--- src/rtl/tick_recv_pkg.sv ---
// Shared constants for the divided-clock path. The divider and the tick
// receiver both import this package so that they agree on the system clock
// rate, the divider tap positions and the default measurement widths.
package tick_recv_pkg;

  // System clock that every slow input is resampled into.
  localparam int SYS_CLK_HZ = 50_000_000;

  // Default period counter width; 2^27 cycles at 50 MHz fits comfortably.
  localparam int DEF_CNT_W = 28;

  // Default stall threshold: two seconds without a rising edge.
  localparam int DEF_TIMEOUT = 100_000_000;

  // Divider tap indices feeding this block (~1.5 Hz and ~0.75 Hz).
  localparam int DIV_TAP_FAST = 24;
  localparam int DIV_TAP_SLOW = 25;

  // Expected rising-to-rising period, in clk cycles, of a divider tap.
  function automatic longint tap_period_cycles(input int tap);
    return longint'(1) << (tap + 1);
  endfunction

endpackage

--- src/rtl/tick_chan.sv ---
// One receive channel: resamples an asynchronous slow level into clk,
// turns each rising edge into a one-cycle tick, measures the spacing
// between rising edges and flags an input that has stopped toggling.
module tick_chan
  import tick_recv_pkg::*;
#(
  parameter int CNT_W   = DEF_CNT_W,
  parameter int TIMEOUT = DEF_TIMEOUT
) (
  input  logic             clk,
  input  logic             clr_n,
  input  logic             slow_in,
  output logic             tick,
  output logic [CNT_W-1:0] period,
  output logic             period_vld,
  output logic             stall
);

  localparam logic [CNT_W-1:0] CNT_MAX  = '1;
  localparam logic [CNT_W-1:0] STALL_AT = CNT_W'(TIMEOUT - 1);

  logic             s1;
  logic             s2;
  logic             s3;
  logic             rise;
  logic [CNT_W-1:0] cnt;
  logic             armed;
  logic [CNT_W-1:0] period_next;

  // Two-flop synchronizer followed by a history flop for edge detection.
  always_ff @(posedge clk or negedge clr_n) begin
    if (!clr_n) begin
      s1 <= 1'b0;
      s2 <= 1'b0;
      s3 <= 1'b0;
    end else begin
      s1 <= slow_in;
      s2 <= s1;
      s3 <= s2;
    end
  end

  // Rising edge of the synchronized level, and the period it closes,
  // rounded up to include the edge cycle and clamped to the counter range.
  always_comb begin
    rise        = s2 & ~s3;
    period_next = (cnt == CNT_MAX) ? CNT_MAX : cnt + CNT_W'(1);
  end

  // Elapsed-cycle counter: restarts on each edge, otherwise saturates.
  always_ff @(posedge clk or negedge clr_n) begin
    if (!clr_n) begin
      cnt <= '0;
    end else if (rise) begin
      cnt <= '0;
    end else if (cnt != CNT_MAX) begin
      cnt <= cnt + CNT_W'(1);
    end
  end

  // Tick, period report and arming; the first edge only arms the channel.
  always_ff @(posedge clk or negedge clr_n) begin
    if (!clr_n) begin
      tick       <= 1'b0;
      period     <= '0;
      period_vld <= 1'b0;
      armed      <= 1'b0;
    end else begin
      tick       <= rise;
      period_vld <= rise & armed;
      if (rise) begin
        armed <= 1'b1;
        if (armed) begin
          period <= period_next;
        end
      end
    end
  end

  // Stall flag: an edge always wins over the timeout threshold.
  always_ff @(posedge clk or negedge clr_n) begin
    if (!clr_n) begin
      stall <= 1'b0;
    end else if (rise) begin
      stall <= 1'b0;
    end else if (cnt >= STALL_AT) begin
      stall <= 1'b1;
    end
  end

endmodule

--- src/rtl/tick_recv.sv ---
// Receiving end of the divided-clock path. Each slow square wave becomes a
// single-cycle enable in the clk domain plus a period measurement and a
// stall flag, so downstream logic never clocks off a divided signal.
module tick_recv
  import tick_recv_pkg::*;
#(
  parameter int N_CH    = 2,
  parameter int CNT_W   = DEF_CNT_W,
  parameter int TIMEOUT = DEF_TIMEOUT
) (
  input  logic                  clk,
  input  logic                  clr_n,
  input  logic [N_CH-1:0]       slow_in,
  output logic [N_CH-1:0]       tick,
  output logic [N_CH*CNT_W-1:0] period,
  output logic [N_CH-1:0]       period_vld,
  output logic [N_CH-1:0]       stall
);

  // One independent channel per input; period results are packed so that
  // channel i sits at [i*CNT_W +: CNT_W].
  for (genvar i = 0; i < N_CH; i++) begin : g_chan
    tick_chan #(
      .CNT_W   (CNT_W),
      .TIMEOUT (TIMEOUT)
    ) u_chan (
      .clk        (clk),
      .clr_n      (clr_n),
      .slow_in    (slow_in[i]),
      .tick       (tick[i]),
      .period     (period[i*CNT_W +: CNT_W]),
      .period_vld (period_vld[i]),
      .stall      (stall[i])
    );
  end

endmodule
--- config.mk ---
export PLATFORM = asap7
export DESIGN_NAME = tick_recv
export DESIGN_NICKNAME = d
export VERILOG_FILES = /design/src/rtl/tick_recv_pkg.sv /design/src/rtl/tick_chan.sv /design/src/rtl/tick_recv.sv
export SDC_FILE = /design/constraint.sdc
export NUM_CORES = 1
export LEC_CHECK = 0
export BUFFER_PORTS_ARGS = -buffer_cell BUFx2_ASAP7_75t_R
export CORE_MARGIN = 1
export CORE_UTILIZATION = 55
export CORNER = TC
export CTS_BUF_LIST = BUFx8_ASAP7_75t_R
export DETAILED_ROUTE_END_ITERATION = 10
export PLACE_DENSITY_LB_ADDON = 0.05
export SYNTH_ARGS = -nofsm -noshare
export SYNTH_HDL_FRONTEND = slang
export SYNTH_SLANG_ARGS = --single-unit
--- constraint.sdc ---
# times in ps, capacitances in fF
create_clock -name clk -period 378 [get_ports clk]
set_input_delay 18.9 -clock clk [delete_from_list [all_inputs] [get_ports clk]]
set_output_delay 18.9 -clock clk [all_outputs]
set_load 10 [all_outputs]
Word level (Yosys, flattened, before mapping)
Index checks and enable logic that the tools add are counted.
- div/mod/pow operators: 0
- bitwise operators: 6
- magnitude comparators: 2
- shift-type cells: 0
- multiplexer cells: 10
- reduce and logical (&&, ||, !) cells: 6
- multiply operators: 0
- eq/ne operators: 4
- add/subtract/negate cells: 2
- operators with widths (cell ; number):
    $mux W28 ; 6
    $add A28 B1 Y28 const B ; 2
    $eq A28 B28 Y1 const B ; 2
    $ge A28 B27 Y1 const B ; 2
    $ne A28 B28 Y1 const B ; 2
    $reduce_bool A2 Y1 ; 4
    $and A1 B1 Y1 ; 4
    $mux W1 ; 4
    $reduce_and A2 Y1 ; 2
    $not A1 Y1 ; 2
- register bits after elaboration: 126
- input port bits: 4
- memory bits (writable): 0
- memories: 0
- output and inout bits: 62
- bits in latches: 0
- bits in read-only memories: 0

Depth between registers and ports, before layout
Gate-level depths: netlist of run 1.
- depth after elaboration: 3
- mapped depth: 9
- mapped depth without buffers: 8

By module
A second synthesis of run 1 with hierarchy kept.
- cell total of the unflattened synthesis: 548
- area, all modules: 88.967 sq um
- modules (own cells, without submodules) (module ; cells an instance ; area an instance (sq um) ; seq. area each (sq um) ; instances):
    tick_chan ; 274 ; 44.484 ; 23.882 ; 2

Worst setup path before layout of run 1
No wires, ideal clock.
- kind: register to register
- start point: reg g_chan[1].u_chan.cnt[0]
- end point: reg g_chan[1].u_chan.period[12]
- arrival time: 317.1 ps
- cell stages (with the launch flop): 8
- path slack: 36.2 ps
- setup time: 24.7 ps
- period minus slack after synthesis: 341.8 ps
- required time: 353.3 ps
- cells stage by stage: DFFASRHQNx1 > OR4x1 > BUFx3 > OR5x1 > OR3x1 > BUFx4f > AND3x1 > AOI21x1
- cells in the longest elaborated chain, start to end: 2
- RTL lines (element ; RTL line ; source):
    start, declared ; tick_chan.sv:26 ; logic [CNT_W-1:0] cnt;
    start signal, assigned ; tick_chan.sv:57 ; cnt <= cnt + CNT_W'(1);
    $add A28 B1 Y28 or $eq A28 B28 Y1 (tied branches) ; tick_chan.sv:47 ; period_next = (cnt == CNT_MAX) ? CNT_MAX : cnt + CNT_W'(1);
    $mux W28 * ; tick_chan.sv:47 ;
    end signal, assigned ; tick_chan.sv:74 ; period <= period_next;
    end, declared ; tick_chan.sv:14 ; output logic [CNT_W-1:0] period,
Every way passes the cells marked *; elsewhere a longest branch is shown, timed or not.
A chain may end at the register's enable or synchronous reset.

Final worst setup path of run 1
- start point: reg g_chan[0].u_chan.cnt[9]
- end point: reg g_chan[0].u_chan.period[13]
- cells in the longest elaborated chain, start to end: 2
- RTL lines (element ; RTL line):
    start, declared ; tick_chan.sv:26
    start signal, assigned ; tick_chan.sv:57
    $add A28 B1 Y28 or $eq A28 B28 Y1 (tied branches) ; tick_chan.sv:47
    $mux W28 * ; tick_chan.sv:47
    end signal, assigned ; tick_chan.sv:74
    end, declared ; tick_chan.sv:14
Marks and branches as above.

==> metrics, run 1 <==
DRC errors left 0; clock slew at reported path FFs 15 ps; Slew headroom 31.9%; CTS tree built; Initial Util 55.8%; P per Cell Area 8550 mW/mm^2; Syn. warnings 1; Die Ht 14.8 um; largest net degree at the start of global routing 56; Worst Path Arrival 384 ps; vias in the first global route 5,572; Worst EP required 417 ps; Hold Crit Class input pin to async pin; Finish-stage setup viols 0; Worst-Skew Late Latency 63 ps; Post-Layout Cell Count 901; first-pass GRT wire length 2680 um; post-synthesis cell type count 30; Critical Path End Type flip-flop; fmax 2900 MHz; commonest non-fill, non-tap cells in the layout DFFASRHQNx1 (126), TIEHIx1 (126), INVx1 (81), BUFx2 (73), OA21x2 (56); unrepaired setup endpoints after global routing no; total core area 162 um^2; VDD IR max 2880 uV; Gate Count Post-Synth 587; Clock Sinks 126; CP Launch Type flip-flop; top_reg_cell synth DFFASRHQNx1; H-Tree Level Count 4; post-DP HPWL 1170 um; total negative slack 0 ps; status finished clean; # diodes 0; Fillers 879; clock buffer depth 2; placed instance area 103 um^2; total CTS buffers 17; Min Clock Period, post-route 345 ps; design area 108 um^2; largest cells by area after synthesis DFFASRHQNx1 (53%), OA21x2 (6.3%), INVx1 (3.9%), OR3x1 (3.7%), AOI21x1 (3.6%); Root Buffer BUFx8; # rows 47; Max-Cap Viols 0; Worst Path Max Fanout 9; Yosys top cell by area DFFASRHQNx1; chip width 14.8 um; TritonRoute pass-1 iters 4; GP Congestion 0.539; asr flop ratio synth 100%; Worst-Margin Slew 218 ps; port bufs 65; crit share post-route 91.3%; P&R area growth vs syn 19.2%; # nets final 798; drt wl/cell 1.81 um; Vias 5,941; number of synthesized register bits 126; static leakage 0.0771 uW; reg2reg setup slack 33 ps; sequential area share after synthesis 52.7%; Mean Syn Cell Area 0.154 um^2; WL M4 109 um; M3 wire len 899 um; final slew viol count 0; Setup Crit Path Kind flip-flop to flip-flop; Reg2Reg Depth 5; die area 220 um^2; Routed WL 1630 um; Clock Skews 4.64 ps; placed cell count 860; final hold vios 0; share of cells above drive strength 1 32.8%; DR vias/cell 6.59; Congestion Overflow GR 0; IO Pins 66; post-synthesis cell area 90.6 um^2; WL M2 559 um; gr usage total 9.28%; share of the synthesized area in the top cell type 52.7%; First DRT Iteration DRCs 141; antenna viol nets, final 0
## cell type report
cell class | instances | area [um^2] | share of cell area (%)
repair buffers | 101 | 7.83 | 7.25
clock buffers | 20 | 3.50 | 3.24
tie cells | 126 | 5.51 | 5.10
flip-flops and latches | 126 | 47.8 | 44.2
clock inverters | 12 | 0.831 | 0.769
multi-input cells | 342 | 36.4 | 33.7
inverters | 80 | 3.50 | 3.24
well taps | 94 | 2.74 | 2.54
## cells in the mapped netlist, types with 7 or more instances
cell type and instances:
AND2x2 24, AND3x1 8, AO21x1 22, AOI21x1 28, AOI22x1 9, BUFx2 30, DFFASRHQNx1 126, INVx1 80
NAND2x1 23, NOR2x1 22, OA21x2 56, OAI21x1 18, OR2x2 18, OR3x1 38, OR4x1 21, OR5x1 10
XNOR2x2 16, XOR2x2 7
## kinds of logic (layout without fill, tap and decap cells)
family | count (synthesis) | after routing | synth area share (%)
flops | 126 | 126 | 52.7
compound gates | 149 | 149 | 18.6
simple gates | 170 | 170 | 17.4
other cells | 1 | 126 | 0.0483
buf+inv | 118 | 213 | 7.14
xor+xnor | 23 | 23 | 4.07
## flip-flops by register name, summed over array words and instances, names as in the netlist
name / count
g_chan.u_chan.armed: 2
g_chan.u_chan.cnt: 56
g_chan.u_chan.period: 56
g_chan.u_chan.period_vld: 2
g_chan.u_chan.s1: 2
g_chan.u_chan.s2: 2
g_chan.u_chan.s3: 2
g_chan.u_chan.stall: 2
g_chan.u_chan.tick: 2
## layer usage
layer	GRT usage (%)	part of all wire, %	vias up
M7	0	0	-
M6	0	0	0
M5	3.30	3.8	0
M4	2.64	6.7	66
M3	20.1	55	289
M2	19.2	34	3341
M1	-	-	2245
## per-stage QoR
stage / utilization [%] / worst slack (ps) / total power [uW] / hold WS (ps)
finish: 66.5 / 32.7 / 924 / 2.83
global route: 66.5 / 24.5 / 951 / 5.91
CTS: 66.5 / 34.4 / 929 / 6.86
detailed placement: 63.5 / 38.0 / 587 / 24.4
global placement: 63.5 / 41.0 / 586 / 24.4
floorplan: - / 36.2 / 535 / -2.26
## power breakdown
part	internal, uW	switching (uW)
registers	317	23.9
clock network	189	153
logic	77.8	163
total	584	340
## final timing paths
check	startpoint	end
worst max-delay path	g_chan[0].u_chan.cnt[9]	g_chan[0].u_chan.period[13]
worst min-delay path	clr_n	g_chan[0].u_chan.period[7]
worst max register to register	g_chan[0].u_chan.cnt[9]	g_chan[0].u_chan.period[13]
worst min register to register	g_chan[0].u_chan.s1	g_chan[0].u_chan.s2
max in group asynchronous	clr_n	g_chan[1].u_chan.period[5]
min in group clk	slow_in[1]	g_chan[1].u_chan.s1
## critical path, cell delays in order, from the launching register on
cell and delay [ps]:
DFFASRHQNx1 75, OR4x1 55, OR4x1 66, OR3x1 55, AND2x2 47, AOI22x1 21
## timing repair
| action | CTS | global route |
|---|---|---|
| endpoints found under the setup margin | 0 | 0 |
| gates resized for setup | 0 | 0 |
| endpoints found under the hold margin | 57 | 0 |
| setup buffers | 0 | 0 |
| hold buffers | 9 | 0 |
(Power assumes the default switching activity.)
==> run 2: changes to the inputs <==
--- a/config.mk
+++ b/config.mk
@@ -6,6 +6,7 @@
 export NUM_CORES = 1
 export LEC_CHECK = 0
 export BUFFER_PORTS_ARGS = -buffer_cell BUFx2_ASAP7_75t_R
+export CORE_ASPECT_RATIO = 0.8
 export CORE_MARGIN = 1
 export CORE_UTILIZATION = 55
 export CORNER = TC
==> metrics, run 2 (synthesis gave the netlist of run 1 again) <==
Clock Sinks 126 (unchanged); largest stage delay on the critical path 76 ps (was 75 ps); P&R area growth vs syn 18.3% (was 19.2%); Post-Layout Cell Count 885 (was 901); Die Ht 13.5 um (was 14.8 um); vias in the first global route 5,646 (was 5,572); die area 220 um^2 (about the same); static leakage 0.0762 uW (was 0.0771 uW); Min Clock Period, post-route 344 ps (was 345 ps); CTS tree built (unchanged); Crit-path slowest cell DFFASRHQNx1 (unchanged); share of cells above drive strength 1 32.1% (was 32.8%); Hold Crit Class input pin to async pin (unchanged); port bufs 65 (unchanged); CP Launch Type flip-flop (unchanged); Worst Path Arrival 388 ps (was 384 ps); crit share post-route 91.0% (was 91.3%); Clock Skews 4.22 ps (was 4.64 ps); Root Buffer BUFx8 (unchanged); TritonRoute pass-1 iters 4 (unchanged); largest net degree at the start of global routing 68 (was 56); Worst Path Max Fanout 12 (was 9); total core area 162 um^2 (about the same); Setup Crit Path Kind flip-flop to flip-flop (unchanged); unrepaired setup endpoints after global routing no (unchanged); Critical Path End Type flip-flop (unchanged); # rows 42 (was 47); gr usage total 9.83% (was 9.28%); Fillers 861 (was 879); status finished clean (unchanged); Max-Cap Viols 0 (unchanged); Vias 6,217 (was 5,941); clock buffer depth 2 (unchanged); # nets final 792 (was 798); DRC errors left 0 (unchanged); crit-path cells OR4x1 -> OR5x1 -> BUFx3 -> OR3x1 -> XOR2x2 -> OA31x2 (was OR4x1 -> OR4x1 -> OR3x1 -> AND2x2 -> AOI22x1); clock slew at reported path FFs 15 ps (about the same); GP Congestion 0.566 (was 0.539); total negative slack 0 ps (unchanged); Worst-Margin Slew 208 ps (was 218 ps); commonest non-fill, non-tap cells in the layout DFFASRHQNx1 (126), TIEHIx1 (126), INVx1 (83), BUFx2 (72), OA21x2 (56) (was DFFASRHQNx1 (126), TIEHIx1 (126), INVx1 (81), BUFx2 (73), OA21x2 (56)); P per Cell Area 8550 mW/mm^2 (about the same); drt wl/cell 1.93 um (was 1.81 um); final slew viol count 0 (unchanged); total CTS buffers 17 (unchanged); placed cell count 845 (was 860); Initial Util 55.9% (was 55.8%); Worst EP required 422 ps (was 417 ps); antenna viol nets, final 0 (unchanged); Slew headroom 35.0% (was 31.9%); chip width 16.4 um (was 14.8 um); first-pass GRT wire length 2800 um (was 2680 um); IO Pins 66 (unchanged); DR vias/cell 7.02 (was 6.59); Reg2Reg Depth 6 (was 5); post-DP HPWL 1160 um (was 1170 um); fmax 2910 MHz (was 2900 MHz); VDD IR max 4760 uV (was 2880 uV); top flop regs g_chan.u_chan.cnt: 56 flops, g_chan.u_chan.period: 56 flops (unchanged); final hold vios 0 (unchanged); Worst-Skew Late Latency 63 ps (about the same); # diodes 0 (unchanged); Resized Gates After CTS 0 (unchanged); Finish-stage setup viols 0 (unchanged); Congestion Overflow GR 0 (unchanged); H-Tree Level Count 4 (unchanged); First DRT Iteration DRCs 159 (was 141); Routed WL 1710 um (was 1630 um)
==> run 2: cell count changes in the layout (fill, tap and decap cells not counted) <==
cell and change:
INVx5 +1, BUFx8 -1, INVx2 -2, INVx1 +2, BUFx3 -6, BUFx10 +1, BUFx2 -1
==> run 2: metal layers <==
layer	global-route usage [%]	wire length (um)	up-vias
M1	-	-	2233
M2	25.5	687	3532
M3	17.5	773	399
M4	3.44	202	53
M5	2.56	44	0
M6	0	0	0
M7	0	0	-
==> run 2: cell type report <==
class / count / area (um^2) / share of cell area (%)
Tie cell: 126 / 5.51 / 5.14
Sequential cell: 126 / 47.8 / 44.5
Clock inverter: 13 / 0.904 / 0.843
Tap cell: 84 / 2.45 / 2.28
Timing Repair Buffer: 95 / 7.44 / 6.93
Clock buffer: 19 / 3.32 / 3.10
Inverter: 80 / 3.50 / 3.26
Multi-Input combinational cell: 342 / 36.4 / 33.9
==> run 2: timing repair <==
item	4_1_cts	5_1_grt
setup buffers	0	0
hold endpoints to repair	61	2
hold buffers	7	1
==> run 2: critical path: cells and delay by family, from the launching register on <==
kind	cells	cell delay, ps
AND/OR/NAND/NOR	3	146
flip-flops	1	76
buffers and inverters	1	38
XOR/XNOR	1	37
AO/OA/AOI/OAI	1	26
==> run 2: final timing paths <==
check | endpoint | slack [ps] | startpoint
min reg2reg | g_chan[1].u_chan.s2 | 46 | g_chan[1].u_chan.s1
min in group clk | g_chan[1].u_chan.s1 | 10 | slow_in[1]
max in group asynchronous | g_chan[0].u_chan.cnt[17] | 227 | clr_n
min | g_chan[1].u_chan.period_vld | 10 | clr_n
max | g_chan[1].u_chan.period[23] | 34 | g_chan[1].u_chan.cnt[13]
max reg2reg | g_chan[1].u_chan.period[23] | 34 | g_chan[1].u_chan.cnt[13]
==> run 2: stage by stage <==
stage	worst slack (ps)	instance area [um^2]	util, %	total power (uW)	hold slack, ps
2_1_floorplan	36.2	96.1	-	535	-2.26
3_3_place_gp	44.0	102	63.1	584	24.4
3_5_place_dp	40.0	102	63.1	586	24.4
4_1_cts	35.9	107	66.0	923	3.50
5_1_grt	27.3	107	66.1	946	7.24
6_report	33.9	107	66.1	918	9.58
==> run 2: where the power goes <==
part | switching [uW] | internal [uW] | leakage, uW
Clock | 155 | 181 | 0.00546
Sequential | 23.7 | 317 | 0.0200
Combinational | 163 | 77.4 | 0.0508
Total | 342 | 576 | 0.0762
==> run 3: changes to the inputs <==
--- a/config.mk
+++ b/config.mk
@@ -6,6 +6,7 @@
 export NUM_CORES = 1
 export LEC_CHECK = 0
 export BUFFER_PORTS_ARGS = -buffer_cell BUFx2_ASAP7_75t_R
+export CAP_MARGIN = 30
 export CORE_ASPECT_RATIO = 0.8
 export CORE_MARGIN = 1
 export CORE_UTILIZATION = 55
@@ -15,4 +16,6 @@
 export PLACE_DENSITY_LB_ADDON = 0.05
 export SYNTH_ARGS = -nofsm -noshare
 export SYNTH_HDL_FRONTEND = slang
+export SYNTH_HIERARCHICAL = 1
+export SYNTH_MINIMUM_KEEP_SIZE = 0
 export SYNTH_SLANG_ARGS = --single-unit
==> metrics, run 3 <==
status finished clean (unchanged); FF-to-FF Start g_chan[1].u_chan/cnt[1] (was g_chan[1].u_chan.cnt[13]); commonest non-fill, non-tap cells in the layout DFFASRHQNx1 (126), TIEHIx1 (126), INVx1 (78), BUFx2 (73), OA21x2 (46) (was DFFASRHQNx1 (126), TIEHIx1 (126), INVx1 (83), BUFx2 (72), OA21x2 (56)); clock slew at reported path FFs 16 ps (was 15 ps); Worst EP required 416 ps (was 422 ps); Initial Util 56.8% (was 55.9%); Worst-Margin Slew 141 ps (was 208 ps); Critical Path End Type flip-flop (unchanged); fmax 2940 MHz (was 2910 MHz); crit share post-route 90.0% (was 91.0%); post-synthesis cell area 89.0 um^2 (was 90.6 um^2); post-DP HPWL 1120 um (was 1160 um); placed cell count 811 (was 845); static leakage 0.0729 uW (was 0.0762 uW); share of the synthesized area in the top cell type 53.7% (was 52.7%); design area 106 um^2 (was 107 um^2); P&R area growth vs syn 18.8% (was 18.3%); gr usage total 9.55% (was 9.83%); Root Buffer BUFx8 (unchanged); clock buffer depth 2 (unchanged); First DRT Iteration DRCs 226 (was 159); Mean Syn Cell Area 0.162 um^2 (was 0.154 um^2); largest cells by area after synthesis DFFASRHQNx1 (54%), OA21x2 (5.3%), AOI21x1 (4.5%), OR3x1 (4.1%), INVx1 (3.7%) (was DFFASRHQNx1 (53%), OA21x2 (6.3%), INVx1 (3.9%), OR3x1 (3.7%), AOI21x1 (3.6%)); Finish-stage setup viols 0 (unchanged); DRC errors left 0 (unchanged); total CTS buffers 17 (unchanged); sequential area share after synthesis 53.7% (was 52.7%); Worst Setup SP g_chan[1].u_chan/cnt[1] (was g_chan[1].u_chan.cnt[13]); first-pass GRT wire length 2690 um (was 2800 um); Worst-Skew Late Latency 63 ps (about the same); share of cells above drive strength 1 29.6% (was 32.1%); WL M4 166 um (was 202 um); antenna viol nets, final 0 (unchanged); synth cell count leaders DFFASRHQNx1 (126), INVx1 (76), OA21x2 (46), OR3x1 (42), AOI21x1 (34) (was DFFASRHQNx1 (126), INVx1 (80), OA21x2 (56), OR3x1 (38), BUFx2 (30)); setup ws final 37.7 ps (was 33.9 ps); Clock Skews 4.36 ps (was 4.22 ps); Min Clock Period, post-route 340 ps (was 344 ps); # nets final 761 (was 792); Slew headroom 55.8% (was 35.0%); total negative slack 0 ps (unchanged); H-Tree Level Count 4 (unchanged); port bufs 65 (unchanged); count leader, synth DFFASRHQNx1 (unchanged); drt wl/cell 1.92 um (was 1.93 um); Vias 5,950 (was 6,217); top_reg_cell synth DFFASRHQNx1 (unchanged); CTS tree built (unchanged); largest net degree at the start of global routing 51 (was 68); die area 217 um^2 (was 220 um^2); dpl ws 43.2 ps (was 40.0 ps); postcts setup bufs 0 (unchanged); Die Ht 13.4 um (was 13.5 um); total core area 157 um^2 (was 162 um^2); GP Congestion 0.551 (was 0.566); DR vias/cell 6.98 (was 7.02); chip width 16.2 um (was 16.4 um); VDD IR max 3850 uV (was 4760 uV); Max-Cap Viols 0 (unchanged); vias in the first global route 5,356 (was 5,646); Worst Path Arrival 378 ps (was 388 ps); P per Cell Area 8800 mW/mm^2 (was 8550 mW/mm^2); Hold Crit Class input pin to async pin (unchanged); Worst Path Max Fanout 12 (unchanged); post-synthesis cell type count 28 (was 30); Post-Layout Cell Count 852 (was 885); Routed WL 1640 um (was 1710 um); number of synthesized register bits 126 (unchanged); asr flop ratio synth 100% (unchanged); WL M2 686 um (was 687 um); final slew viol count 0 (unchanged); TritonRoute pass-1 iters 4 (unchanged); Yosys top cell by area DFFASRHQNx1 (unchanged); top flop regs g_chan.u_chan/cnt: 56 flops, g_chan.u_chan/period: 56 flops (was g_chan.u_chan.cnt: 56 flops, g_chan.u_chan.period: 56 flops); Gate Count Post-Synth 548 (was 587); Syn. warnings 34 (was 1); placed instance area 101 um^2 (was 102 um^2); unrepaired setup endpoints after global routing no (unchanged); Setup Crit Path Kind flip-flop to flip-flop (unchanged); final hold vios 0 (unchanged); # diodes 0 (unchanged); IO Pins 66 (unchanged); CP Launch Type flip-flop (unchanged); Clock Sinks 126 (unchanged); # rows 41 (was 42); M3 wire len 743 um (was 773 um); Congestion Overflow GR 0 (unchanged)
[run 3: cell types whose count changed after synthesis, moves of 8 or more]
cell,change
AND2x2,-10
AND3x1,-8
AO21x1,-10
AOI22x1,+13
BUFx2,-12
NOR2x1,-14
OA21x2,-10
OR2x2,-8
XNOR2x2,-8
[run 3: cell families after synthesis]
| kind of cell | after synthesis | synth area share, % |
|---|---|---|
| compound gates | 146 | 19.0 |
| simple gates | 142 | 15.5 |
| flops | 126 | 53.7 |
| buf+inv | 104 | 6.59 |
| xor+xnor | 28 | 5.15 |
| other cells | 2 | 0.0983 |
[run 3: area by class of cell]
cell class	count	area [um^2]
well taps	82	2.39
clock inverters	13	0.889
repair buffers	94	7.28
multi-input cells	316	35.3
inverters	76	3.32
clock buffers	19	3.32
flip-flops and latches	126	47.8
tie cells	126	5.51
fillers	883	50.9
[run 3: what timing repair did]
item,CTS,global route
endpoints found under the setup margin,0,0
endpoints found under the hold margin,51,0
hold buffers,9,0
gates resized for setup,0,0
[run 3: routing by layer]
metal / part of all wire (%) / GRT usage, % / vias to the layer above
M1: - / - / 2162
M2: 42 / 24.9 / 3399
M3: 45 / 16.8 / 342
M4: 10 / 3.60 / 47
M5: 2.4 / 2.45 / 0
M6: 0 / 0 / 0
M7: 0 / 0 / -
[run 3: final timing paths]
path	to	slack, ps	cells past startpoint
worst max-delay path	g_chan[1].u_chan/period[23]	38	5
worst min-delay path	g_chan[1].u_chan/cnt[17]	1	3
worst max register to register	g_chan[1].u_chan/period[23]	38	5
worst min register to register	g_chan[0].u_chan/s2	44	1
max in group asynchronous	g_chan[0].u_chan/cnt[4]	280	4
min in group clk	g_chan[1].u_chan/s1	10	4
[run 3: where the power goes]
| part | total (uW) | internal [uW] | switching, uW | leakage (uW) |
|---|---|---|---|---|
| combinational | 246 | 78.7 | 168 | 0.0474 |
| clock | 336 | 181 | 155 | 0.00543 |
| sequential | 348 | 323 | 24.4 | 0.0201 |
| total | 930 | 583 | 347 | 0.0729 |
[run 3: critical path, cell delays in order, from the launching register on]
cell         delay (ps)
DFFASRHQNx1          73
OR5x1                58
OR4x1                78
OR4x1                56
XNOR2x1              28
AOI22x1              17
[run 3: metrics by stage]
step                utilization (%)  hold WS (ps)  power, uW
finish                         67.5          1.26        930
global route                   67.5          2.11        959
CTS                            67.5          3.09        934
detailed placement             64.4          25.3        599
global placement               64.4          24.5        596
floorplan                         -         -2.26        548
